<file path="src/rtl/sdram_arb_pkg.sv">
// rtl/sdram_arb_pkg.sv - shared types and constants for the SDRAM port arbiter
package sdram_arb_pkg;

   // Default SDRAM geometry, shared with the capture block
   localparam int ADDR_W_DEF = 23;
   localparam int DATA_W_DEF = 16;

   localparam logic [1:0] ST_IDLE    = 2'd0;
   localparam logic [1:0] ST_WR_CMD  = 2'd1;
   localparam logic [1:0] ST_RD_CMD  = 2'd2;
   localparam logic [1:0] ST_RD_WAIT = 2'd3;

   typedef enum logic {GNT_WR = 1'b0, GNT_RD = 1'b1} grant_t;

   typedef enum logic [1:0] {ARB_NONE = 2'd0, ARB_WR = 2'd1, ARB_RD = 2'd2} arb_t;

   // Writes win outright above the high-water mark, otherwise reads alternate with writes
   function automatic arb_t arbitrate(input logic hi_water, input logic rd_req,
                                      input grant_t last_grant, input logic empty);
      if (hi_water)
         return ARB_WR;
      else if (rd_req && (last_grant == GNT_WR || empty))
         return ARB_RD;
      else if (!empty)
         return ARB_WR;
      else
         return ARB_NONE;
   endfunction

endpackage

</file>
<file path="src/rtl/pixel_wr_fifo.sv">
// rtl/pixel_wr_fifo.sv - capture-word write buffer with combinational head
module pixel_wr_fifo #(
   parameter int DEPTH = 16,
   parameter int WIDTH = 39
) (
   input  logic                       iCLK,
   input  logic                       iRST,
   input  logic                       push,
   input  logic                       pop,
   input  logic [WIDTH-1:0]           wdata,
   output logic                       full,
   output logic                       empty,
   output logic [$clog2(DEPTH):0]     level,
   output logic [WIDTH-1:0]           head
);
   localparam int AW = $clog2(DEPTH);
   localparam logic [AW:0] FULL_CNT = (AW+1)'(DEPTH);

   logic [WIDTH-1:0] mem [DEPTH];
   logic [AW-1:0]    wr_ptr;
   logic [AW-1:0]    rd_ptr;
   logic [AW:0]      count;
   logic             do_push;
   logic             do_pop;

   always_comb begin
      full    = (count == FULL_CNT);
      empty   = (count == '0);
      do_pop  = pop && !empty;
      // A full buffer still takes a word when the head leaves on the same edge
      do_push = push && (!full || do_pop);
      level   = count;
      head    = mem[rd_ptr];
   end

   always_ff @(posedge iCLK or negedge iRST) begin
      if (!iRST) begin
         wr_ptr <= '0;
         rd_ptr <= '0;
         count  <= '0;
      end else begin
         if (do_push) wr_ptr <= wr_ptr + 1'b1;
         if (do_pop)  rd_ptr <= rd_ptr + 1'b1;
         count <= count + (AW+1)'(do_push) - (AW+1)'(do_pop);
      end
   end

   always_ff @(posedge iCLK) begin
      if (do_push) mem[wr_ptr] <= wdata;
   end

endmodule

</file>
<file path="src/rtl/sdram_port_arbiter.sv">
// rtl/sdram_port_arbiter.sv - shares the SDRAM command port between capture writes and one reader
module sdram_port_arbiter
   import sdram_arb_pkg::*;
#(
   parameter int FIFO_DEPTH = 16,
   parameter int HI_WATER   = 12,
   parameter int ADDR_W     = ADDR_W_DEF,
   parameter int DATA_W     = DATA_W_DEF
) (
   input  logic                          iCLK,
   input  logic                          iRST,
   input  logic                          iWr_valid,
   input  logic [ADDR_W-1:0]             iWr_addr,
   input  logic [DATA_W-1:0]             iWr_data,
   input  logic                          iRd_req,
   input  logic [ADDR_W-1:0]             iRd_addr,
   output logic                          oRd_grant,
   output logic [DATA_W-1:0]             oRd_data,
   output logic                          oRd_valid,
   output logic                          oCmd_valid,
   output logic                          oCmd_we,
   output logic [ADDR_W-1:0]             oCmd_addr,
   output logic [DATA_W-1:0]             oCmd_data,
   input  logic                          iCmd_busy,
   input  logic [DATA_W-1:0]             iSdram_rdata,
   input  logic                          iSdram_rvalid,
   input  logic                          iClr_ovf,
   output logic                          oOverflow,
   output logic [$clog2(FIFO_DEPTH):0]   oFifo_level
);
   localparam int LW = $clog2(FIFO_DEPTH) + 1;

   logic [1:0]               state;
   grant_t                   last_grant;
   logic                     rd_req_q;
   logic                     fifo_full;
   logic                     fifo_empty;
   logic [LW-1:0]            fifo_level;
   logic [ADDR_W+DATA_W-1:0] fifo_head;
   logic                     fifo_pop;
   logic                     accept;
   logic                     launch;
   logic                     hi_water;
   arb_t                     next_arb;

   pixel_wr_fifo #(
      .DEPTH (FIFO_DEPTH),
      .WIDTH (ADDR_W + DATA_W)
   ) u_fifo (
      .iCLK  (iCLK),
      .iRST  (iRST),
      .push  (iWr_valid),
      .pop   (fifo_pop),
      .wdata ({iWr_addr, iWr_data}),
      .full  (fifo_full),
      .empty (fifo_empty),
      .level (fifo_level),
      .head  (fifo_head)
   );

   always_comb begin
      accept   = oCmd_valid && !iCmd_busy;
      hi_water = (fifo_level >= LW'(HI_WATER));
      launch   = (state == ST_IDLE) || (state == ST_WR_CMD && accept);
      // An accepted write counts as the latest grant for the decision made on that same edge
      next_arb = arbitrate(hi_water, rd_req_q,
                           (state == ST_WR_CMD) ? GNT_WR : last_grant, fifo_empty);
      fifo_pop = launch && (next_arb == ARB_WR);
      oFifo_level = fifo_level;
   end

   always_ff @(posedge iCLK or negedge iRST) begin
      if (!iRST) begin
         state      <= ST_IDLE;
         last_grant <= GNT_RD;
         rd_req_q   <= 1'b0;
         oRd_grant  <= 1'b0;
         oRd_data   <= '0;
         oRd_valid  <= 1'b0;
         oCmd_valid <= 1'b0;
         oCmd_we    <= 1'b0;
         oCmd_addr  <= '0;
         oCmd_data  <= '0;
         oOverflow  <= 1'b0;
      end else begin
         oRd_grant <= 1'b0;
         oRd_valid <= 1'b0;
         // Registered request; masked while a grant is in flight so a held request is not re-served
         rd_req_q  <= iRd_req && (state != ST_RD_CMD) && !oRd_grant;

         if (iWr_valid && fifo_full && !fifo_pop)
            oOverflow <= 1'b1;
         else if (iClr_ovf)
            oOverflow <= 1'b0;

         case (state)
            ST_IDLE, ST_WR_CMD: begin
               if (launch) begin
                  if (state == ST_WR_CMD) last_grant <= GNT_WR;
                  case (next_arb)
                     ARB_WR: begin
                        state      <= ST_WR_CMD;
                        oCmd_valid <= 1'b1;
                        oCmd_we    <= 1'b1;
                        {oCmd_addr, oCmd_data} <= fifo_head;
                     end
                     ARB_RD: begin
                        state      <= ST_RD_CMD;
                        oCmd_valid <= 1'b1;
                        oCmd_we    <= 1'b0;
                        oCmd_addr  <= iRd_addr;
                     end
                     default: begin
                        state      <= ST_IDLE;
                        oCmd_valid <= 1'b0;
                     end
                  endcase
               end
            end
            ST_RD_CMD: begin
               if (accept) begin
                  oRd_grant  <= 1'b1;
                  last_grant <= GNT_RD;
                  oCmd_valid <= 1'b0;
                  state      <= ST_RD_WAIT;
               end
            end
            default: begin
               if (iSdram_rvalid) begin
                  oRd_data  <= iSdram_rdata;
                  oRd_valid <= 1'b1;
                  state     <= ST_IDLE;
               end
            end
         endcase
      end
   end

endmodule

</file>
<file path="config.mk">
export PLATFORM = asap7
export DESIGN_NAME = sdram_port_arbiter
export DESIGN_NICKNAME = d
export VERILOG_FILES = /design/src/rtl/sdram_arb_pkg.sv /design/src/rtl/pixel_wr_fifo.sv /design/src/rtl/sdram_port_arbiter.sv
export SDC_FILE = /design/constraint.sdc
export NUM_CORES = 1
export LEC_CHECK = 0
export BUFFER_PORTS_ARGS = -buffer_cell BUFx2_ASAP7_75t_R
export CORE_ASPECT_RATIO = 0.9
export CORE_MARGIN = 1.2
export CORE_UTILIZATION = 61
export CORNER = BC
export DETAILED_ROUTE_END_ITERATION = 8
export PLACE_DENSITY = 0.89
export SYNTH_ARGS = -nofsm -noshare
export SYNTH_HDL_FRONTEND = slang
export SYNTH_SLANG_ARGS = --single-unit
export TNS_END_PERCENT = 20
</file>
<file path="constraint.sdc">
# times in ps, capacitances in fF
create_clock -name iCLK -period 330 [get_ports iCLK]
set_clock_uncertainty 5 [all_clocks]
set_input_delay 66 -clock iCLK [delete_from_list [all_inputs] [get_ports iCLK]]
set_output_delay 66 -clock iCLK [all_outputs]
set_load 2 [all_outputs]
</file>
<file path="asap7_excerpts/config.mk">
# Excerpt of asap7/config.mk
# The design's config.mk overrides what is set with ?=.
export DONT_USE_CELLS          = *x1p*_ASAP7* *xp*_ASAP7*
export DONT_USE_CELLS          += SDF* ICG*
export IO_PLACER_H             ?= M4
export IO_PLACER_V             ?= M5
export PLACE_DENSITY ?= 0.60
export MIN_ROUTING_LAYER       ?= M2
export MIN_CLK_ROUTING_LAYER   ?= M4
export MAX_ROUTING_LAYER       ?= M7
</file>
<file path="asap7_excerpts/tech.lef">
# Excerpt of asap7/lef/asap7_tech_1x_201209.lef
LAYER M1
  TYPE ROUTING ;
  DIRECTION VERTICAL ;
  PITCH 0.036 ;
  WIDTH 0.018 ;
END M1
LAYER M2
  TYPE ROUTING ;
  DIRECTION HORIZONTAL ;
  WIDTH 0.018 ;
  PITCH 0.045 0.036 ;
END M2
LAYER M3
  TYPE ROUTING ;
  DIRECTION VERTICAL ;
  PITCH 0.036 ;
  WIDTH 0.018 ;
END M3
LAYER M4
  TYPE ROUTING ;
  DIRECTION HORIZONTAL ;
  PITCH 0.048 ;
  WIDTH 0.024 ;
END M4
LAYER M5
  TYPE ROUTING ;
  DIRECTION VERTICAL ;
  PITCH 0.048 ;
  WIDTH 0.024 ;
END M5
LAYER M6
  TYPE ROUTING ;
  DIRECTION HORIZONTAL ;
  PITCH 0.064 ;
  WIDTH 0.032 ;
END M6
LAYER M7
  TYPE ROUTING ;
  DIRECTION VERTICAL ;
  PITCH 0.064 ;
  WIDTH 0.032 ;
  TYPE ROUTING ;
  DIRECTION VERTICAL ;
END M7
# Excerpt of asap7/lef/asap7sc7p5t_28_R_1x_220121a.lef
SITE asap7sc7p5t
  CLASS CORE ;
  SIZE 0.054 BY 0.270 ;
END asap7sc7p5t
</file>
<file path="asap7_excerpts/setRC.tcl">
# Excerpt of asap7/setRC.tcl
# Resistance in kohm and capacitance in fF, per um of wire. Final timing uses extracted values instead.
set_layer_rc -layer M2 -resistance 4.62311E-02 -capacitance 1.84542E-01
set_layer_rc -layer M3 -resistance 3.63251E-02 -capacitance 1.53955E-01
set_layer_rc -layer M4 -resistance 2.03083E-02 -capacitance 1.89434E-01
set_layer_rc -layer M5 -resistance 1.93005E-02 -capacitance 1.71593E-01
set_layer_rc -layer M6 -resistance 1.18619E-02 -capacitance 1.76146E-01
set_layer_rc -layer M7 -resistance 1.25311E-02 -capacitance 1.47030E-01
set_wire_rc -signal -resistance 3.23151E-02 -capacitance 1.73323E-01
set_wire_rc -clock -resistance 5.13971E-02 -capacitance 1.44549E-01
</file>
<file path="asap7_excerpts/cells.lib">
/* Parts of the Liberty data used for synthesis and timing (excerpt, values as in the source).
   Cells: for some kinds of gate, the type with the most total area after synthesis of the first
   run. It also covers part of the worst setup path after layout of the first run. Some of that
   path's arcs have their delay table, with only the index points near the path's slews and loads.
   Where several tables fit an arc's edges, the slowest sets its delay; tables that set no delay on
   this path are left out. Units and nominal conditions, the same in each file, are given once.
   Other cells, attributes and tables are omitted. */
/* asap7/lib/NLDM/asap7sc7p5t_AO_RVT_FF_nldm_211120.lib.gz */
library (asap7sc7p5t_AO_RVT_FF_nldm_211120) {
  delay_model : table_lookup;
  capacitive_load_unit (1,ff);
  leakage_power_unit : "1pW";
  time_unit : "1ps";
  voltage_unit : "1V";
  nom_temperature : 0;
  nom_voltage : 0.77;
  operating_conditions (PVT_0P77V_0C) {
    process : 1;
    temperature : 0;
    voltage : 0.77;
  }
  lu_table_template (delay_template_7x7_x1) {
    variable_1 : input_net_transition;
    variable_2 : total_output_net_capacitance;
  }
  cell (AO21x1_ASAP7_75t_R) {
    area : 0.08748;
    leakage_power () {
      value : 82.0151;
    }
    pin (Y) {
      direction : output;
      function : "(A1 * A2) + (B)";
    }
    pin (A1) {
      direction : input;
      capacitance : 0.620008;
      rise_capacitance : 0.620008;
      fall_capacitance : 0.611597;
    }
    pin (A2) {
      direction : input;
      capacitance : 0.634173;
      rise_capacitance : 0.634173;
      fall_capacitance : 0.634001;
    }
    pin (B) {
      direction : input;
      capacitance : 0.634463;
      rise_capacitance : 0.626818;
      fall_capacitance : 0.634463;
    }
  }
  cell (AO32x1_ASAP7_75t_R) {
    area : 0.11664;
    pin (Y) {
      direction : output;
      function : "(A1 * A2 * A3) + (B1 * B2)";
      timing () {
        related_pin : "A3";
        timing_sense : positive_unate;
        timing_type : combinational;
        when : "(A1 * A2 * B1 * !B2)";
        cell_fall (delay_template_7x7_x1) {
          index_1 ("5, 10, 20");
          index_2 ("0.72, 1.44");
          values ( \
            "21.8081, 24.2785", \
            "22.9858, 25.4616", \
            "25.3954, 27.8719" \
          );
        }
      }
    }
    pin (A1) {
      direction : input;
      capacitance : 0.555933;
      rise_capacitance : 0.551033;
      fall_capacitance : 0.555933;
    }
    pin (A2) {
      direction : input;
      capacitance : 0.469737;
      rise_capacitance : 0.469737;
      fall_capacitance : 0.466388;
    }
    pin (A3) {
      direction : input;
      capacitance : 0.517448;
      rise_capacitance : 0.517448;
      fall_capacitance : 0.513832;
    }
    pin (B1) {
      direction : input;
      capacitance : 0.485909;
      rise_capacitance : 0.485159;
      fall_capacitance : 0.485909;
    }
    pin (B2) {
      direction : input;
      capacitance : 0.443089;
      rise_capacitance : 0.443089;
      fall_capacitance : 0.437955;
    }
  }
}
/* asap7/lib/NLDM/asap7sc7p5t_OA_RVT_FF_nldm_211120.lib.gz */
library (asap7sc7p5t_OA_RVT_FF_nldm_211120) {
  cell (OA211x2_ASAP7_75t_R) {
    area : 0.11664;
    leakage_power () {
      value : 109.87;
    }
    pin (Y) {
      direction : output;
      function : "(A1 * B * C) + (A2 * B * C)";
    }
    pin (A1) {
      direction : input;
      capacitance : 0.541166;
      rise_capacitance : 0.536639;
      fall_capacitance : 0.541166;
    }
    pin (A2) {
      direction : input;
      capacitance : 0.570419;
      rise_capacitance : 0.570067;
      fall_capacitance : 0.570419;
    }
    pin (B) {
      direction : input;
      capacitance : 0.437017;
      rise_capacitance : 0.437017;
      fall_capacitance : 0.430291;
    }
    pin (C) {
      direction : input;
      capacitance : 0.447261;
      rise_capacitance : 0.447261;
      fall_capacitance : 0.439142;
    }
  }
}
/* asap7/lib/NLDM/asap7sc7p5t_SIMPLE_RVT_FF_nldm_211120.lib.gz */
library (asap7sc7p5t_SIMPLE_RVT_FF_nldm_250407) {
  lu_table_template (delay_template_7x7) {
    variable_1 : input_net_transition;
    variable_2 : total_output_net_capacitance;
  }
  cell (NAND2x1_ASAP7_75t_R) {
    area : 0.08748;
    cell_leakage_power : 73.0228;
    leakage_power () {
      value : 73.0228;
    }
    pin (Y) {
      direction : output;
      function : "(!A) + (!B)";
    }
    pin (A) {
      direction : input;
      capacitance : 1.07898;
      rise_capacitance : 1.07898;
      fall_capacitance : 1.04531;
    }
    pin (B) {
      direction : input;
      capacitance : 1.08055;
      rise_capacitance : 1.07894;
      fall_capacitance : 1.08055;
    }
  }
  cell (NOR2x1_ASAP7_75t_R) {
    area : 0.08748;
    pin (Y) {
      direction : output;
      function : "(!A * !B)";
      timing () {
        related_pin : "A";
        timing_sense : negative_unate;
        timing_type : combinational;
        cell_fall (delay_template_7x7) {
          index_1 ("20, 40, 80");
          index_2 ("0.72, 1.44");
          values ( \
            "10.7685, 13.0528", \
            "13.8616, 16.8677", \
            "18.0619, 21.9238" \
          );
        }
      }
    }
    pin (A) {
      direction : input;
      capacitance : 1.08944;
      rise_capacitance : 1.05275;
      fall_capacitance : 1.08944;
    }
    pin (B) {
      direction : input;
      capacitance : 1.10419;
      rise_capacitance : 1.10419;
      fall_capacitance : 1.10223;
    }
  }
  cell (XNOR2x2_ASAP7_75t_R) {
    area : 0.16038;
    pin (Y) {
      direction : output;
      function : "(A * B) + (!A * !B)";
      timing () {
        related_pin : "B";
        timing_sense : non_unate;
        timing_type : combinational;
        cell_rise (delay_template_7x7) {
          index_1 ("10, 20");
          index_2 ("1.44, 2.88");
          values ( \
            "21.748, 24.0141", \
            "24.3823, 26.647" \
          );
        }
      }
    }
    pin (A) {
      direction : input;
      capacitance : 1.08224;
      rise_capacitance : 1.07583;
      fall_capacitance : 1.08224;
    }
    pin (B) {
      direction : input;
      capacitance : 1.01434;
      rise_capacitance : 1.01434;
      fall_capacitance : 0.918217;
    }
  }
}
/* asap7/lib/NLDM/asap7sc7p5t_SEQ_RVT_FF_nldm_220123.lib */
library (asap7sc7p5t_SEQ_RVT_FF_nldm_220123) {
  lu_table_template (delay_template_7x7) {
    variable_1 : input_net_transition;
    variable_2 : total_output_net_capacitance;
  }
  cell (DFFASRHQNx1_ASAP7_75t_R) {
    area : 0.37908;
    pin (QN) {
      direction : output;
      function : "IQN";
      timing () {
        related_pin : "CLK";
        timing_sense : non_unate;
        timing_type : rising_edge;
        cell_fall (delay_template_7x7) {
          index_1 ("5, 10, 20");
          index_2 ("2.88, 5.76");
          values ( \
            "46.7566, 56.3899", \
            "48.2945, 57.9249", \
            "51.0991, 60.73" \
          );
        }
      }
    }
    pin (CLK) {
      direction : input;
      capacitance : 0.503152;
      rise_capacitance : 0.503152;
      fall_capacitance : 0.502958;
    }
    pin (D) {
      direction : input;
      capacitance : 0.623429;
      rise_capacitance : 0.623429;
      fall_capacitance : 0.620511;
    }
    pin (RESETN) {
      direction : input;
      capacitance : 0.802909;
      rise_capacitance : 0.802909;
      fall_capacitance : 0.800303;
    }
    pin (SETN) {
      direction : input;
      capacitance : 1.16446;
      rise_capacitance : 1.16211;
      fall_capacitance : 1.16446;
    }
    ff (IQN,IQNN) {
      clear : "!SETN";
      clocked_on : "CLK";
      next_state : "!D";
      preset : "!RESETN";
    }
  }
  cell (DFFHQNx1_ASAP7_75t_R) {
    area : 0.2916;
    leakage_power () {
      value : 150.698;
    }
    pin (QN) {
      direction : output;
      function : "IQN";
    }
    pin (CLK) {
      direction : input;
      capacitance : 0.52201;
      rise_capacitance : 0.517449;
      fall_capacitance : 0.52201;
    }
    pin (D) {
      direction : input;
      capacitance : 0.62135;
      rise_capacitance : 0.62135;
      fall_capacitance : 0.619256;
    }
    ff (IQN,IQNN) {
      clocked_on : "CLK";
      next_state : "!D";
    }
  }
}
</file>
## Use of the excerpt's cells after synthesis of the first run

Cells by type:

| cell | count | total area (um^2) |
|---|---|---|
| DFFHQNx1 | 624 | 181.958 |
| NAND2x1 | 587 | 51.351 |
| OA211x2 | 316 | 36.858 |
| AO21x1 | 361 | 31.580 |
| NOR2x1 | 341 | 29.831 |
| DFFASRHQNx1 | 77 | 29.189 |
| XNOR2x2 | 9 | 1.443 |
| AO32x1 | 2 | 0.233 |
| other types (33) | 1,293 | 105.413 |
| all cells | 3,610 | 467.858 |

## Slew, load and delay along the final worst setup path of the first run

With extracted wires. A load is pins plus wire; the timer also models wire resistance, so a delay can differ from the table's value at that load.

- Path kind: register to register
- Clock arrival at the launching flip-flop: 71.4 ps

Arcs:

| cell | timing arc | transitions | input wire delay (ps) | input slew (ps) | load capacitance (fF) | arc delay (ps) |
|---|---|---|---|---|---|---|
| DFFASRHQNx1 | CLK->QN | rise->fall | 0.0 | 13.0 | 3.92 | 52.4 |
| INVx1 | A->Y | fall->rise | 0.3 | 33.2 | 8.99 | 36.4 |
| AOI211x1 | A2->Y | rise->fall | 0.7 | 60.1 | 2.00 | 30.8 |
| OA21x2 | A2->Y | fall->fall | 0.1 | 36.8 | 1.85 | 25.9 |
| XNOR2x2 | B->Y | fall->fall | 0.2 | 10.1 | 2.46 | 21.3 |
| AND2x2 | B->Y | fall->fall | 0.2 | 11.8 | 2.36 | 17.5 |
| FAx1 | B->CON | fall->rise | 0.2 | 10.7 | 3.32 | 30.1 |
| NOR2x1 | A->Y | rise->fall | 0.3 | 52.5 | 0.65 | 14.8 |
| AO32x1 | A3->Y | fall->fall | 0.1 | 15.9 | 1.06 | 25.6 |
| XNOR2x2 | B->Y | fall->rise | 0.1 | 10.8 | 0.80 | 20.9 |

- Arrival: 349.3 ps
- Required time: 385.5 ps
- Setup slack: 36.2 ps

==> metrics.log, run 1 <==
INFO  metric timing.final.setup_violations = 0
INFO  metric most_frequent_standard_cell_in_the_layout_excluding_fill_and_tap_cells = DFFHQNx1_ASAP7_75t_R
INFO  metric hold_path_class = input port to async pin
INFO  metric critPathMaxFanout = 10
INFO  metric max_freq = between 3 and 4 GHz
INFO  metric cell_depth_of_the_worst_flop_to_flop_path = 9
INFO  metric irDropWorstVdd = 13760 uV
INFO  metric finalSetupTns = 0 ps
INFO  metric vias_in_the_first_global_route = 27510
INFO  metric power_density = between 30000 and 40000 mW/mm2
INFO  metric fp.dieArea = approximately 910 um2
INFO  metric detail_route.vias_per_cell = approximately 8.0
INFO  metric detailedPlacementHpwl = 5850 um
INFO  metric num_vias = roughly 32000
INFO  metric final_antenna_net_count = 0
INFO  metric setup.worst_path.end_class = register
INFO  metric gr-usage-m2 = 31.02%
INFO  metric ys_seq_elements = 701
INFO  metric max_slew_headroom_at_the_worst_pin = 50.43%
INFO  metric postSynthAreaPerCell = 0.1296 um2
INFO  metric worst_slew_pin_slew = approximately 160 ps
INFO  metric static-leakage-power = 0.2904 uW
INFO  metric syn_to_final_growth = 4.999%
INFO  metric drv_cap = 0
INFO  metric clock_path_buffers = 3
INFO  metric finalNonFillerCells = between 3000 and 4000
INFO  metric clock_buffer_count_from_cts = 36
INFO  metric post_cts.resized_instances = 0
INFO  metric synthesis.area = about 470 um2
INFO  metric synthesis.instances = 3610
INFO  metric grt_max_degree = 140
INFO  metric core_region_area = approximately 750 um2
INFO  metric finalNetCount = roughly 3700
INFO  metric maxSlewViolCount = 0
INFO  metric grt.busiest_layer = M2
INFO  metric layout.cells.most_common_list = DFFHQNx1_ASAP7_75t_R (624), NAND2x1_ASAP7_75t_R (587), INVx1_ASAP7_75t_R (396)
INFO  metric clockRootBuffer = BUFx8_ASAP7_75t_R
INFO  metric cts_hold_buf = 23
INFO  metric drive_gt1_share = a little under a third
INFO  metric cts-htree-levels = 2
INFO  metric postCtsSetupBuffers = 0
INFO  metric postRouteWirelength = 9460 um
INFO  metric m4_usage = 2.556%
INFO  metric finalCoreUtilization = 65.11%
INFO  metric drtPass1Iterations = 6
INFO  metric initial_core_util = 62.01%
INFO  metric post_drt_wl_per_cell = about 2.4 um
INFO  metric drtIter0Drc = 896
INFO  metric cts_tree = done
INFO  metric die_width = 31.59 um
INFO  metric worst_ep_arrival_time = about 350 ps
INFO  metric rsz_0062_raised_after_global_routing = no
INFO  metric die_h = 28.67 um
INFO  metric synth.lib_cells_used.distinct = 41
INFO  metric finalCriticalPeriod = about 290 ps
INFO  metric crit_path_start_kind = register
INFO  metric port_buffers = around 150
INFO  metric synth_flop_type = DFFHQNx1_ASAP7_75t_R
INFO  metric timing_worst_setup_path_type = register to register
INFO  metric num_antenna_cells = 0
INFO  metric ys_warn_count = 1
INFO  metric total_drc_errors_in_the_routed_layout = 0
INFO  metric worst-endpoint-required = 385 ps
INFO  metric final_hold_slack = 3.690 ps
INFO  metric timing.final.hold_violations = 0
INFO  metric run_status = finished clean
INFO  metric gp_congestion = 0.5698
INFO  metric latest_clock_arrival_within_the_worst_skew_pair = 76 ps
INFO  metric clock_sink_count = 701
INFO  metric grt_total_ovfl = 0
INFO  metric dp_cells = approximately 3800
INFO  metric placement_rows = 96
INFO  metric seq_area_frac_synth = 45.13%
INFO  metric gr-usage-all-layers = 12.16%
INFO  metric num_io_pins = 150
INFO  metric final.period_utilization = slightly below 90%
INFO  metric grt_use_m3 = 23.95%
INFO  metric clk_slew_on_worst_s_h_paths = about 18 ps
INFO  metric synth_async_sr_flop_share = 10.98%
INFO  metric grt_pass1_wl = 14560 um
final timing paths:
check,slack (ps),start,endpoint
min in group iCLK,6,iClr_ovf,oOverflow$_DFFE_PN0P_
max reg2reg,36,state[0]$_DFFE_PN0P_,u_fifo.level[4]$_DFF_PN0_
min reg2reg,34,oOverflow$_DFFE_PN0P_,oOverflow$_DFFE_PN0P_
max,36,state[0]$_DFFE_PN0P_,u_fifo.level[4]$_DFF_PN0_
max in group asynchronous,237,iRST,oCmd_data[12]$_DFFE_PN0P_
min,4,iRST,oCmd_addr[5]$_DFFE_PN0P_
area by class of cell:
type | instances | area (um2)
clock buffers | 57 | 14.03
well taps | 241 | 7.028
multi-input cells | 2187 | 214.2
clock inverters | 9 | 1.094
inverters | 397 | 17.38
tie cells | 77 | 3.368
repair buffers | 261 | 23.05
flip-flops and latches | 701 | 211.1
fillers | 3460 | 263.2
worst max-delay path, cell delays in order (launching register included):
cell	delay (ps)
DFFASRHQNx1_ASAP7_75t_R	52
INVx1_ASAP7_75t_R	36
AOI211x1_ASAP7_75t_R	31
OA21x2_ASAP7_75t_R	26
XNOR2x2_ASAP7_75t_R	21
AND2x2_ASAP7_75t_R	18
FAx1_ASAP7_75t_R	30
NOR2x1_ASAP7_75t_R	15
AO32x1_ASAP7_75t_R	26
XNOR2x2_ASAP7_75t_R	21
layer usage:
metal,vias to the layer above,wire length [um]
M1,11996,-
M2,17119,3408
M3,2317,4401
M4,190,1438
M5,0,211
M6,0,0
M7,-,0
flip-flops by register name, indices dropped and copies added, names as in the netlist, 2 cells and up:
name and cells:
u_fifo.mem 624, oCmd_data 16, state 2, oCmd_addr 23, oRd_data 16, u_fifo.rd_ptr 4, u_fifo.level 5, u_fifo.wr_ptr 4
logic make-up (layout without fill, tap and decap cells):
logic type                 Yosys count  count (layout)  synth area share, %
and+or+nand+nor                   1050            1050                19.79
AOI/OAI and AO/OA                 1124            1124                25.53
other                                1              77             0.009349
buffers and inverters              721             724                9.087
adders and majority gates            2               2              0.07168
xor gates and xnor gates            11              11               0.3833
DFF                                701             701                45.13
cells in the mapped netlist, types with 2 or more instances:
cell type,n,area (um2)
DFFHQNx1_ASAP7_75t_R,624,182.0
NAND2x1_ASAP7_75t_R,587,51.35
INVx1_ASAP7_75t_R,397,17.36
AO21x1_ASAP7_75t_R,361,31.58
NOR2x1_ASAP7_75t_R,341,29.83
OA211x2_ASAP7_75t_R,316,36.86
OA21x2_ASAP7_75t_R,297,30.31
BUFx2_ASAP7_75t_R,273,19.90
DFFASRHQNx1_ASAP7_75t_R,77,29.19
OA33x2_ASAP7_75t_R,65,9.477
AND3x1_ASAP7_75t_R,44,3.849
AO21x2_ASAP7_75t_R,39,3.980
BUFx3_ASAP7_75t_R,38,3.324
AND2x2_ASAP7_75t_R,27,2.362
OR3x1_ASAP7_75t_R,18,1.575
OA222x2_ASAP7_75t_R,15,2.624
AND4x1_ASAP7_75t_R,10,1.021
AND5x1_ASAP7_75t_R,9,1.050
BUFx6f_ASAP7_75t_R,9,1.312
OAI21x1_ASAP7_75t_R,9,1.050
XNOR2x2_ASAP7_75t_R,9,1.443
OR4x1_ASAP7_75t_R,8,0.8165
AO211x2_ASAP7_75t_R,4,0.9331
AO221x1_ASAP7_75t_R,4,0.5832
AO22x1_ASAP7_75t_R,4,0.5249
AO222x2_ASAP7_75t_R,3,0.5249
BUFx4f_ASAP7_75t_R,3,0.3499
AO32x1_ASAP7_75t_R,2,0.2333
AOI21x1_ASAP7_75t_R,2,0.2333
NAND2x2_ASAP7_75t_R,2,0.2916
OR2x2_ASAP7_75t_R,2,0.1750
XNOR2x1_ASAP7_75t_R,2,0.3499
power by group:
part,internal (uW),switching (uW)
clock,1190,1130
combinational,4420,3610
sequential,6120,1220
total,11700,5960
per-stage QoR:
stage	worst slack [ps]	power, uW	area, um2
global placement	39.67	15250	474.4
global route	22.41	18170	491.2
detailed placement	38.90	15370	474.4
finish	36.16	17690	491.2
CTS	36.54	17630	491.2
floorplan	14.87	14490	471.2
Power figures use the tool's default switching activity.
==> run 2, diff against run 1 <==
--- a/config.mk
+++ b/config.mk
@@ -14,5 +14,7 @@
 export PLACE_DENSITY = 0.89
 export SYNTH_ARGS = -nofsm -noshare
 export SYNTH_HDL_FRONTEND = slang
+export SYNTH_HIERARCHICAL = 1
+export SYNTH_MINIMUM_KEEP_SIZE = 0
 export SYNTH_SLANG_ARGS = --single-unit
 export TNS_END_PERCENT = 20
==> metrics.log, run 2 <==
INFO  metric setup.worst_path.end_class = register (unchanged)
INFO  metric worst-endpoint-required = 378 ps (was 385 ps)
INFO  metric num_vias = 32390 (was 31622)
INFO  metric timing_worst_setup_path_type = register to register (unchanged)
INFO  metric clockRootBuffer = BUFx8_ASAP7_75t_R (unchanged)
INFO  metric cts_tree = done (unchanged)
INFO  metric hold_path_class = input port to register (was input port to async pin)
INFO  metric syn_to_final_growth = 7.055% (was 4.999%)
INFO  metric worst_slew_pin_slew = 306.1 ps (was 158.6 ps)
INFO  metric initial_core_util = 61.91% (was 62.01%)
INFO  metric routed-wl-m4 = 1542 um (was 1438 um)
INFO  metric total_drc_errors_in_the_routed_layout = 0 (unchanged)
INFO  metric worst_ep_arrival_time = 390 ps (was 349 ps)
INFO  metric detail_route.vias_per_cell = 8.033 (was 8.046)
INFO  metric reg2reg_to = oCmd_addr[22]$_DFFE_PN0P_ (was u_fifo.level[4]$_DFF_PN0_)
INFO  metric combPwrFrac = 47.1% (was 45.4%)
INFO  metric m3_length = 4837 um (was 4401 um)
INFO  metric slowest_delay = 44 ps (was 52 ps)
INFO  metric final.period_utilization = 103.7% (was 89.04%)
INFO  metric clock_path_buffers = 3 (unchanged)
INFO  metric static-leakage-power = 0.2967 uW (was 0.2904 uW)
INFO  metric fp.dieArea = 904.3 um2 (was 905.8 um2)
INFO  metric power_switching = 6462 uW (was 5956 uW)
INFO  metric finalCriticalPeriod = 342.2 ps (was 293.8 ps)
INFO  metric clk_slew_on_worst_s_h_paths = 19 ps (was 18 ps)
INFO  metric max_slew_headroom_at_the_worst_pin = 4.349% (was 50.43%)
INFO  metric drtPass1Iterations = 4 (was 6)
INFO  metric seq_area_frac_synth = 45.21% (was 45.13%)
INFO  metric synth_top_area_share = 38.96% (was 38.89%)
INFO  metric crit_path_start_kind = register (unchanged)
INFO  metric clock_sink_count = 701 (unchanged)
INFO  metric timing.rr.start = u_fifo/rd_ptr[0]$_DFFE_PN0P_ (was state[0]$_DFFE_PN0P_)
INFO  metric layout.cells.most_common_list = AO21x1_ASAP7_75t_R (678), DFFHQNx1_ASAP7_75t_R (624), NOR2x1_ASAP7_75t_R (475) (was DFFHQNx1_ASAP7_75t_R (624), NAND2x1_ASAP7_75t_R (587), INVx1_ASAP7_75t_R (396))
INFO  metric synthesis.instances = 3657 (was 3610)
INFO  metric port_buffers = 149 (unchanged)
INFO  metric synthesis.area = 467.0 um2 (was 467.9 um2)
INFO  metric timing.final.setup_violations = 3 (was 0)
INFO  metric core_region_area = 754.4 um2 (unchanged)
INFO  metric die_width = 31.57 um (was 31.59 um)
INFO  metric post_drt_wl_per_cell = 2.523 um (was 2.407 um)
INFO  metric yosys.area.top_type = DFFHQNx1_ASAP7_75t_R (unchanged)
INFO  metric fillers = 3446 (was 3460)
INFO  metric violations_in_the_final_reports = setup timing
INFO  metric cts-htree-levels = 2 (unchanged)
INFO  metric drive_gt1_share = 22.50% (was 30.09%)
INFO  metric max_freq = 2.922 GHz (was 3.403 GHz)
INFO  metric cellInternalPower = 12070 uW (was 11740 uW)
INFO  metric synthMostInstantiatedCell = AO21x1_ASAP7_75t_R (was DFFHQNx1_ASAP7_75t_R)
INFO  metric drtIter0Drc = 967 (was 896)
INFO  metric holdCritStartpoint = iRd_addr[19]
INFO  metric grt_total_ovfl = 0 (unchanged)
INFO  metric grt_pass1_wl = 15330 um (was 14560 um)
INFO  metric synth_async_sr_flop_share = 10.98% (unchanged)
INFO  metric ys_seq_elements = 701 (unchanged)
INFO  metric grt_max_degree = 181 (was 140)
INFO  metric reg2reg_slack = -12 ps (was 36 ps)
INFO  metric vias_in_the_first_global_route = 28840 (was 27510)
INFO  metric critPathMaxFanout = 90 (was 10)
INFO  metric run_status = complete, but fails checks (was finished clean)
INFO  metric largest_register = u_fifo/mem (was u_fifo.mem)
INFO  metric rsz_0062_raised_after_global_routing = yes (was no)
INFO  metric clock_buffer_count_from_cts = 35 (was 36)
INFO  metric yosys-top-cells-area = DFFHQNx1_ASAP7_75t_R (39%), AO21x1_ASAP7_75t_R (13%), NOR2x1_ASAP7_75t_R (9.2%) (was DFFHQNx1_ASAP7_75t_R (39%), NAND2x1_ASAP7_75t_R (11%), OA211x2_ASAP7_75t_R (7.9%))
INFO  metric gr-usage-all-layers = 12.91% (was 12.16%)
INFO  metric path_cells = BUFx6f, BUFx24, NAND2x2, OA211x2, AO21x1, OA21x2, AO21x2, AOI211x1, AOI21x1 (was INVx1, AOI211x1, OA21x2, XNOR2x2, AND2x2, FAx1, NOR2x1, AO32x1, XNOR2x2)
INFO  metric count_of_cells_along_the_worst_hold_path = 4
INFO  metric num_antenna_cells = 0 (unchanged)
INFO  metric ys_warn_count = 33 (was 1)
INFO  metric timing.final.hold_violations = 0 (unchanged)
INFO  metric postRouteWirelength = 10170 um (was 9460 um)
INFO  metric gp_congestion = 0.5818 (was 0.5698)
INFO  metric placement_rows = 96 (unchanged)
INFO  metric reg_top3 = u_fifo/mem x624, oCmd_addr x23 (was u_fifo.mem x624, oCmd_addr x23)
INFO  metric worst_path_max_delay_cell = DFFASRHQNx1_ASAP7_75t_R (unchanged)
INFO  metric finalNetCount = 3851 (was 3747)
INFO  metric cell_depth_of_the_worst_flop_to_flop_path = 9 (unchanged)
INFO  metric final_antenna_net_count = 0 (unchanged)
INFO  metric latest_clock_arrival_within_the_worst_skew_pair = 73 ps (was 76 ps)
INFO  metric most_frequent_standard_cell_in_the_layout_excluding_fill_and_tap_cells = AO21x1_ASAP7_75t_R (was DFFHQNx1_ASAP7_75t_R)
INFO  metric finalCoreUtilization = 66.27% (was 65.11%)
INFO  metric die_h = 28.65 um (was 28.67 um)
INFO  metric drv_cap = 0 (unchanged)
INFO  metric yosys-top-cells-count = AO21x1_ASAP7_75t_R (680), DFFHQNx1_ASAP7_75t_R (624), NOR2x1_ASAP7_75t_R (492) (was DFFHQNx1_ASAP7_75t_R (624), NAND2x1_ASAP7_75t_R (587), INVx1_ASAP7_75t_R (397))
INFO  metric p_seq_share = 40.4% (was 41.5%)
INFO  metric netSwitchingFraction = 34.87% (was 33.66%)
INFO  metric min_delay_worst_endpoint = oCmd_addr[19]$_DFFE_PN0P_
INFO  metric max_ffs_per_register = 624 (unchanged)
INFO  metric routedLengthm2 = 3572 um (was 3408 um)
INFO  metric num_io_pins = 150 (unchanged)
INFO  metric maxSlewViolCount = 0 (unchanged)
INFO  metric final_critical_path_setup_slack = -12.20 ps (was 36.16 ps)
INFO  metric synth.lib_cells_used.distinct = 35 (was 41)
INFO  metric power_density = 37060 mW/mm2 (was 36020 mW/mm2)
INFO  metric detailedPlace.worstSlack = 7.008 ps (was 38.90 ps)
INFO  metric synth_flop_type = DFFHQNx1_ASAP7_75t_R (unchanged)
INFO  metric detailedPlacementHpwl = 6402 um (was 5850 um)
INFO  metric clock_network_fraction_of_total_power = 12.5% (was 13.1%)
INFO  metric postSynthAreaPerCell = 0.1277 um2 (was 0.1296 um2)
INFO  metric irDropWorstVdd = 12010 uV (was 13760 uV)
[run 2: worst max-delay path, delay by kind of cell, from the launching register on]
kind / cells / cell delay (ps)
AO/OA/AOI/OAI: 6 / 96
AND/OR/NAND/NOR: 1 / 40
buffers and inverters: 2 / 39
flip-flops: 1 / 44
[run 2: through the flow]
stage,cells,cell area [um2],hold slack [ps],TNS [ps],power [uW]
floorplan,3732,473.4,33.11,-16022,14950
global placement,3937,481.2,34.23,0,15950
detailed placement,3937,481.2,34.52,0,16070
CTS,4018,497.3,4.064,0,18340
global route,4032,500.0,2.376,-48.79,19010
finish,4032,500.0,8.189,-25.70,18530
[run 2: repair_timing]
| action | 4_1_cts | 5_1_grt |
|---|---|---|
| resized for setup | 0 | 24 |
| hold endpoints to repair | 20 | 0 |
| setup buffers | 0 | 10 |
| setup endpoints to repair | 0 | 100 |
| hold buffers | 18 | 0 |
[run 2: cell families (layout without fill, tap and decap cells)]
| family | after synthesis | after routing | share of synthesized area (%) |
|---|---|---|---|
| other | 2 | 77 | 0.01873 |
| adder cells (fa/ha/maj) | 2 | 2 | 0.07180 |
| AND/OR/NAND/NOR | 1110 | 1110 | 20.90 |
| buffers and inverters | 658 | 717 | 8.373 |
| flip-flops | 701 | 701 | 45.21 |
| XOR/XNOR | 10 | 10 | 0.3434 |
| AO/OA/AOI/OAI | 1174 | 1174 | 25.08 |
[run 2: metal layers]
layer | global-route usage (%) | share of wire (%)
M4 | 3.171 | 15
M2 | 31.57 | 35
M6 | 0 | 0.039
M3 | 26.08 | 48
M7 | 0 | 0
M5 | 2.213 | 2.1
[run 2: layout make-up]
cell class,instances,area [um2],share of cell area [%]
clock buffer,57,14.30,2.861
clock inverter,6,0.4520,0.09040
tap,241,7.028,1.406
tie,77,3.368,0.6736
multi-input combinational,2296,218.3,43.66
sequential,701,211.1,42.23
inverter,333,14.65,2.931
timing repair buffer,321,30.75,6.150
[run 2: worst max-delay path by stage]
stage | startpoint | to | slack (ps) | depth (start not counted)
after global routing | u_fifo/level[2]$_DFF_PN0_ | u_fifo/level[4]$_DFF_PN0_ | -7 | 15
after detailed placement | u_fifo/level[2]$_DFF_PN0_ | u_fifo/mem[13][30]$_DFFE_PP_ | 7 | 13
final | u_fifo/rd_ptr[0]$_DFFE_PN0P_ | oCmd_addr[22]$_DFFE_PN0P_ | -12 | 9
after CTS | u_fifo/level[2]$_DFF_PN0_ | u_fifo/level[4]$_DFF_PN0_ | 2 | 15
after floorplan | u_fifo/level[2]$_DFF_PN0_ | u_fifo/level[4]$_DFF_PN0_ | -55 | 18
after global placement | u_fifo/level[2]$_DFF_PN0_ | u_fifo/mem[3][35]$_DFFE_PP_ | 9 | 13
[run 2: power groups by stage]
stage | clock, uW | combinational [uW] | sequential (uW)
floorplan | 0 | 7490 | 7460
global placement | 0 | 8380 | 7570
detailed placement | 0 | 8490 | 7590
CTS | 2310 | 8540 | 7490
global route | 2390 | 9050 | 7570
finish | 2310 | 8720 | 7490
==> run 3, diff against run 2 <==
--- a/config.mk
+++ b/config.mk
@@ -5,13 +5,13 @@
 export SDC_FILE = /design/constraint.sdc
 export NUM_CORES = 1
 export LEC_CHECK = 0
-export BUFFER_PORTS_ARGS = -buffer_cell BUFx2_ASAP7_75t_R
 export CORE_ASPECT_RATIO = 0.9
 export CORE_MARGIN = 1.2
 export CORE_UTILIZATION = 61
 export CORNER = BC
 export DETAILED_ROUTE_END_ITERATION = 8
-export PLACE_DENSITY = 0.89
+export DONT_BUFFER_PORTS = 1
+export PLACE_DENSITY = 0.87
 export SYNTH_ARGS = -nofsm -noshare
 export SYNTH_HDL_FRONTEND = slang
 export SYNTH_HIERARCHICAL = 1
==> metrics.log, run 3 (synthesized netlist as in run 2, its figures left out) <==
INFO  metric placement_rows = 96 (unchanged)
INFO  metric port_buffers = 0 (was 149)
INFO  metric fp.dieArea = 904.3 um2 (unchanged)
INFO  metric routed-wl-m4 = 1545 um (was 1542 um)
INFO  metric postCtsSetupBuffers = 0 (unchanged)
INFO  metric crit_path_start_kind = register (unchanged)
INFO  metric postRouteWirelength = 10110 um (was 10170 um)
INFO  metric finalCriticalPeriod = 326.4 ps (was 342.2 ps)
INFO  metric rsz_0062_raised_after_global_routing = yes (unchanged)
INFO  metric max_ffs_per_register = 624 (unchanged)
INFO  metric setup.worst_path.end_class = register (unchanged)
INFO  metric die_h = 28.65 um (unchanged)
INFO  metric grt_pass1_wl = 15310 um (was 15330 um)
INFO  metric detailedPlacementHpwl = 6373 um (was 6402 um)
INFO  metric footprint_of_the_multi_input_gates = 217.6 um2 (was 218.3 um2)
INFO  metric die_width = 31.57 um (unchanged)
INFO  metric gp_congestion = 0.5766 (was 0.5818)
INFO  metric drtPass1Iterations = 4 (unchanged)
INFO  metric clk_slew_on_worst_s_h_paths = 16 ps (was 19 ps)
INFO  metric maxSlewViolCount = 0 (unchanged)
INFO  metric run_status = finished clean (was complete, but fails checks)
INFO  metric num_antenna_cells = 0 (unchanged)
INFO  metric final_antenna_net_count = 0 (unchanged)
INFO  metric register_area = 211.1 um2 (unchanged)
INFO  metric detail_route.vias_per_cell = 8.146 (was 8.033)
INFO  metric m3_length = 4797 um (was 4837 um)
INFO  metric vias_in_the_first_global_route = 28111 (was 28840)
INFO  metric total_drc_errors_in_the_routed_layout = 0 (unchanged)
INFO  metric layout.cells.most_common_list = AO21x1_ASAP7_75t_R (679), DFFHQNx1_ASAP7_75t_R (624), NOR2x1_ASAP7_75t_R (480) (was AO21x1_ASAP7_75t_R (678), DFFHQNx1_ASAP7_75t_R (624), NOR2x1_ASAP7_75t_R (475))
INFO  metric power_density = 37280 mW/mm2 (was 37060 mW/mm2)
INFO  metric reg_top3 = u_fifo/mem x624, oCmd_addr x23 (unchanged)
INFO  metric drive_gt1_share = 20.70% (was 22.50%)
INFO  metric critPathMaxFanout = 3 (was 90)
INFO  metric worst_ep_arrival_time = 381 ps (was 390 ps)
INFO  metric clock_buffer_count_from_cts = 35 (unchanged)
INFO  metric finalNetCount = 3780 (was 3851)
INFO  metric total_power = 18390 uW (was 18530 uW)
INFO  metric finalSetupTns = 0 ps (was -25.70 ps)
INFO  metric final.period_utilization = 98.92% (was 103.7%)
INFO  metric grt_total_ovfl = 0 (unchanged)
INFO  metric static-leakage-power = 0.2901 uW (was 0.2967 uW)
INFO  metric routedLengthm2 = 3589 um (was 3572 um)
INFO  metric cts_tree = done (unchanged)
INFO  metric latest_clock_arrival_within_the_worst_skew_pair = 73 ps (about the same)
INFO  metric power_switching = 6441 uW (was 6462 uW)
INFO  metric hold_path_class = input port to register (unchanged)
INFO  metric largest_register = u_fifo/mem (unchanged)
INFO  metric post_drt_wl_per_cell = 2.554 um (was 2.523 um)
INFO  metric cellInternalPower = 11950 uW (was 12070 uW)
INFO  metric num_vias = 32260 (was 32390)
INFO  metric max_slew_headroom_at_the_worst_pin = 40.43% (was 4.349%)
INFO  metric irDropWorstVdd = 14550 uV (was 12010 uV)
INFO  metric drv_cap = 0 (unchanged)
INFO  metric gr-usage-all-layers = 12.93% (was 12.91%)
INFO  metric timing_worst_setup_path_type = register to register (unchanged)
INFO  metric clockRootBuffer = BUFx8_ASAP7_75t_R (unchanged)
INFO  metric drtIter0Drc = 923 (was 967)
INFO  metric initial_core_util = 61.91% (unchanged)
INFO  metric netSwitchingFraction = 35.03% (was 34.87%)
INFO  metric cts-htree-levels = 2 (unchanged)
INFO  metric worst-endpoint-required = 384 ps (was 378 ps)
INFO  metric grt_max_degree = 78 (was 181)
INFO  metric p_seq_share = 40.7% (was 40.4%)
INFO  metric postPlaceCellArea = 469.8 um2 (was 481.2 um2)
INFO  metric most_frequent_standard_cell_in_the_layout_excluding_fill_and_tap_cells = AO21x1_ASAP7_75t_R (unchanged)
INFO  metric core_region_area = 754.4 um2 (unchanged)
INFO  metric clock_network_fraction_of_total_power = 12.9% (was 12.5%)
INFO  metric timing.final.hold_violations = 0 (unchanged)
INFO  metric combPwrFrac = 46.4% (was 47.1%)
INFO  metric clock_path_buffers = 3 (unchanged)
INFO  metric fillers = 3504 (was 3446)
INFO  metric clock_sink_count = 701 (unchanged)
INFO  metric layout.cell_area.non_filler = 493.2 um2 (was 500.0 um2)
INFO  metric max_freq = 3.064 GHz (was 2.922 GHz)
INFO  metric timing.final.setup_violations = 0 (was 3)
INFO  metric syn_to_final_growth = 5.597% (was 7.055%)
INFO  metric num_io_pins = 150 (unchanged)
INFO  metric worst_slew_pin_slew = 190.6 ps (was 306.1 ps)
run 3: changes by cell type in the layout (fill, tap and decap cells not counted), moves of 5 or more:
cell | before | now
NOR2x2_ASAP7_75t_R | 17 | 12
BUFx2_ASAP7_75t_R | 175 | 118
NOR2x1_ASAP7_75t_R | 475 | 480
BUFx12_ASAP7_75t_R | 7 | 1
run 3: final cells by class:
type                       instances  area share (%)
multi-input combinational       2296           44.13
clock inverter                    10          0.1862
sequential                       701           42.81
tie                               77          0.6829
timing repair buffer             250           4.902
tap                              241           1.425
inverter                         333           2.971
clock buffer                      52           2.891
run 3: routing by layer:
metal	global-route usage, %	vias to the layer above	share of wire (%)
M1	-	12126	-
M2	32.37	17338	35
M3	26.06	2622	47
M4	2.927	174	15
M5	1.752	0	1.8
M6	0	0	0
M7	0	-	0
run 3: power groups by stage:
stage | registers, uW | logic (uW) | clock network [uW]
floorplan | 7460 | 7490 | 0
global placement | 7570 | 8200 | 0
detailed placement | 7580 | 8290 | 0
CTS | 7480 | 8450 | 2360
global route | 7560 | 8860 | 2440
finish | 7480 | 8540 | 2370
run 3: worst paths after layout:
| path | depth (start not counted) | slack (ps) | to | from |
|---|---|---|---|---|
| min in group asynchronous | 3 | 15 | oCmd_addr[18]$_DFFE_PN0P_ | iRST |
| min | 2 | 8 | oRd_grant$_DFF_PN0_ | iCmd_busy |
| max reg2reg | 15 | 4 | u_fifo/level[4]$_DFF_PN0_ | u_fifo/level[2]$_DFF_PN0_ |
| max | 15 | 4 | u_fifo/level[4]$_DFF_PN0_ | u_fifo/level[2]$_DFF_PN0_ |
| min reg2reg | 1 | 34 | oCmd_addr[10]$_DFFE_PN0P_ | oCmd_addr[10]$_DFFE_PN0P_ |
| max in group asynchronous | 3 | 208 | last_grant$_DFFE_PN1P_ | iRST |
run 3: stage by stage:
stage          hold WS (ps)  cells  setup WS [ps]  utilization (%)
6_report              7.823   3960          3.579            65.37
5_1_grt               3.116   3960         -4.703            65.37
4_1_cts              0.1363   3958          4.557            65.35
3_5_place_dp          34.43   3787          6.770            62.27
3_3_place_gp          34.17   3787          11.27            62.27
2_1_floorplan         33.11   3732         -55.17                -
run 3: repair_timing:
action                                  4_1_cts  5_1_grt
hold buffers                                109        2
hold endpoints to repair                    722        2
endpoints found under the setup margin        0       25
run 3: worst max-delay path, stage by stage (launching register included):
cell and delay, ps:
DFFASRHQNx1_ASAP7_75t_R 44, AND4x1_ASAP7_75t_R 28, AND2x4_ASAP7_75t_R 17, OR2x2_ASAP7_75t_R 13, AO21x1_ASAP7_75t_R 14, AO211x2_ASAP7_75t_R 27
INVx3_ASAP7_75t_R 9, INVx2_ASAP7_75t_R 6, AO21x2_ASAP7_75t_R 14, AND3x1_ASAP7_75t_R 22, NOR2x1_ASAP7_75t_R 11, OR2x2_ASAP7_75t_R 19
FAx1_ASAP7_75t_R 26, AND3x1_ASAP7_75t_R 24, NOR2x1_ASAP7_75t_R 11, XNOR2x2_ASAP7_75t_R 21
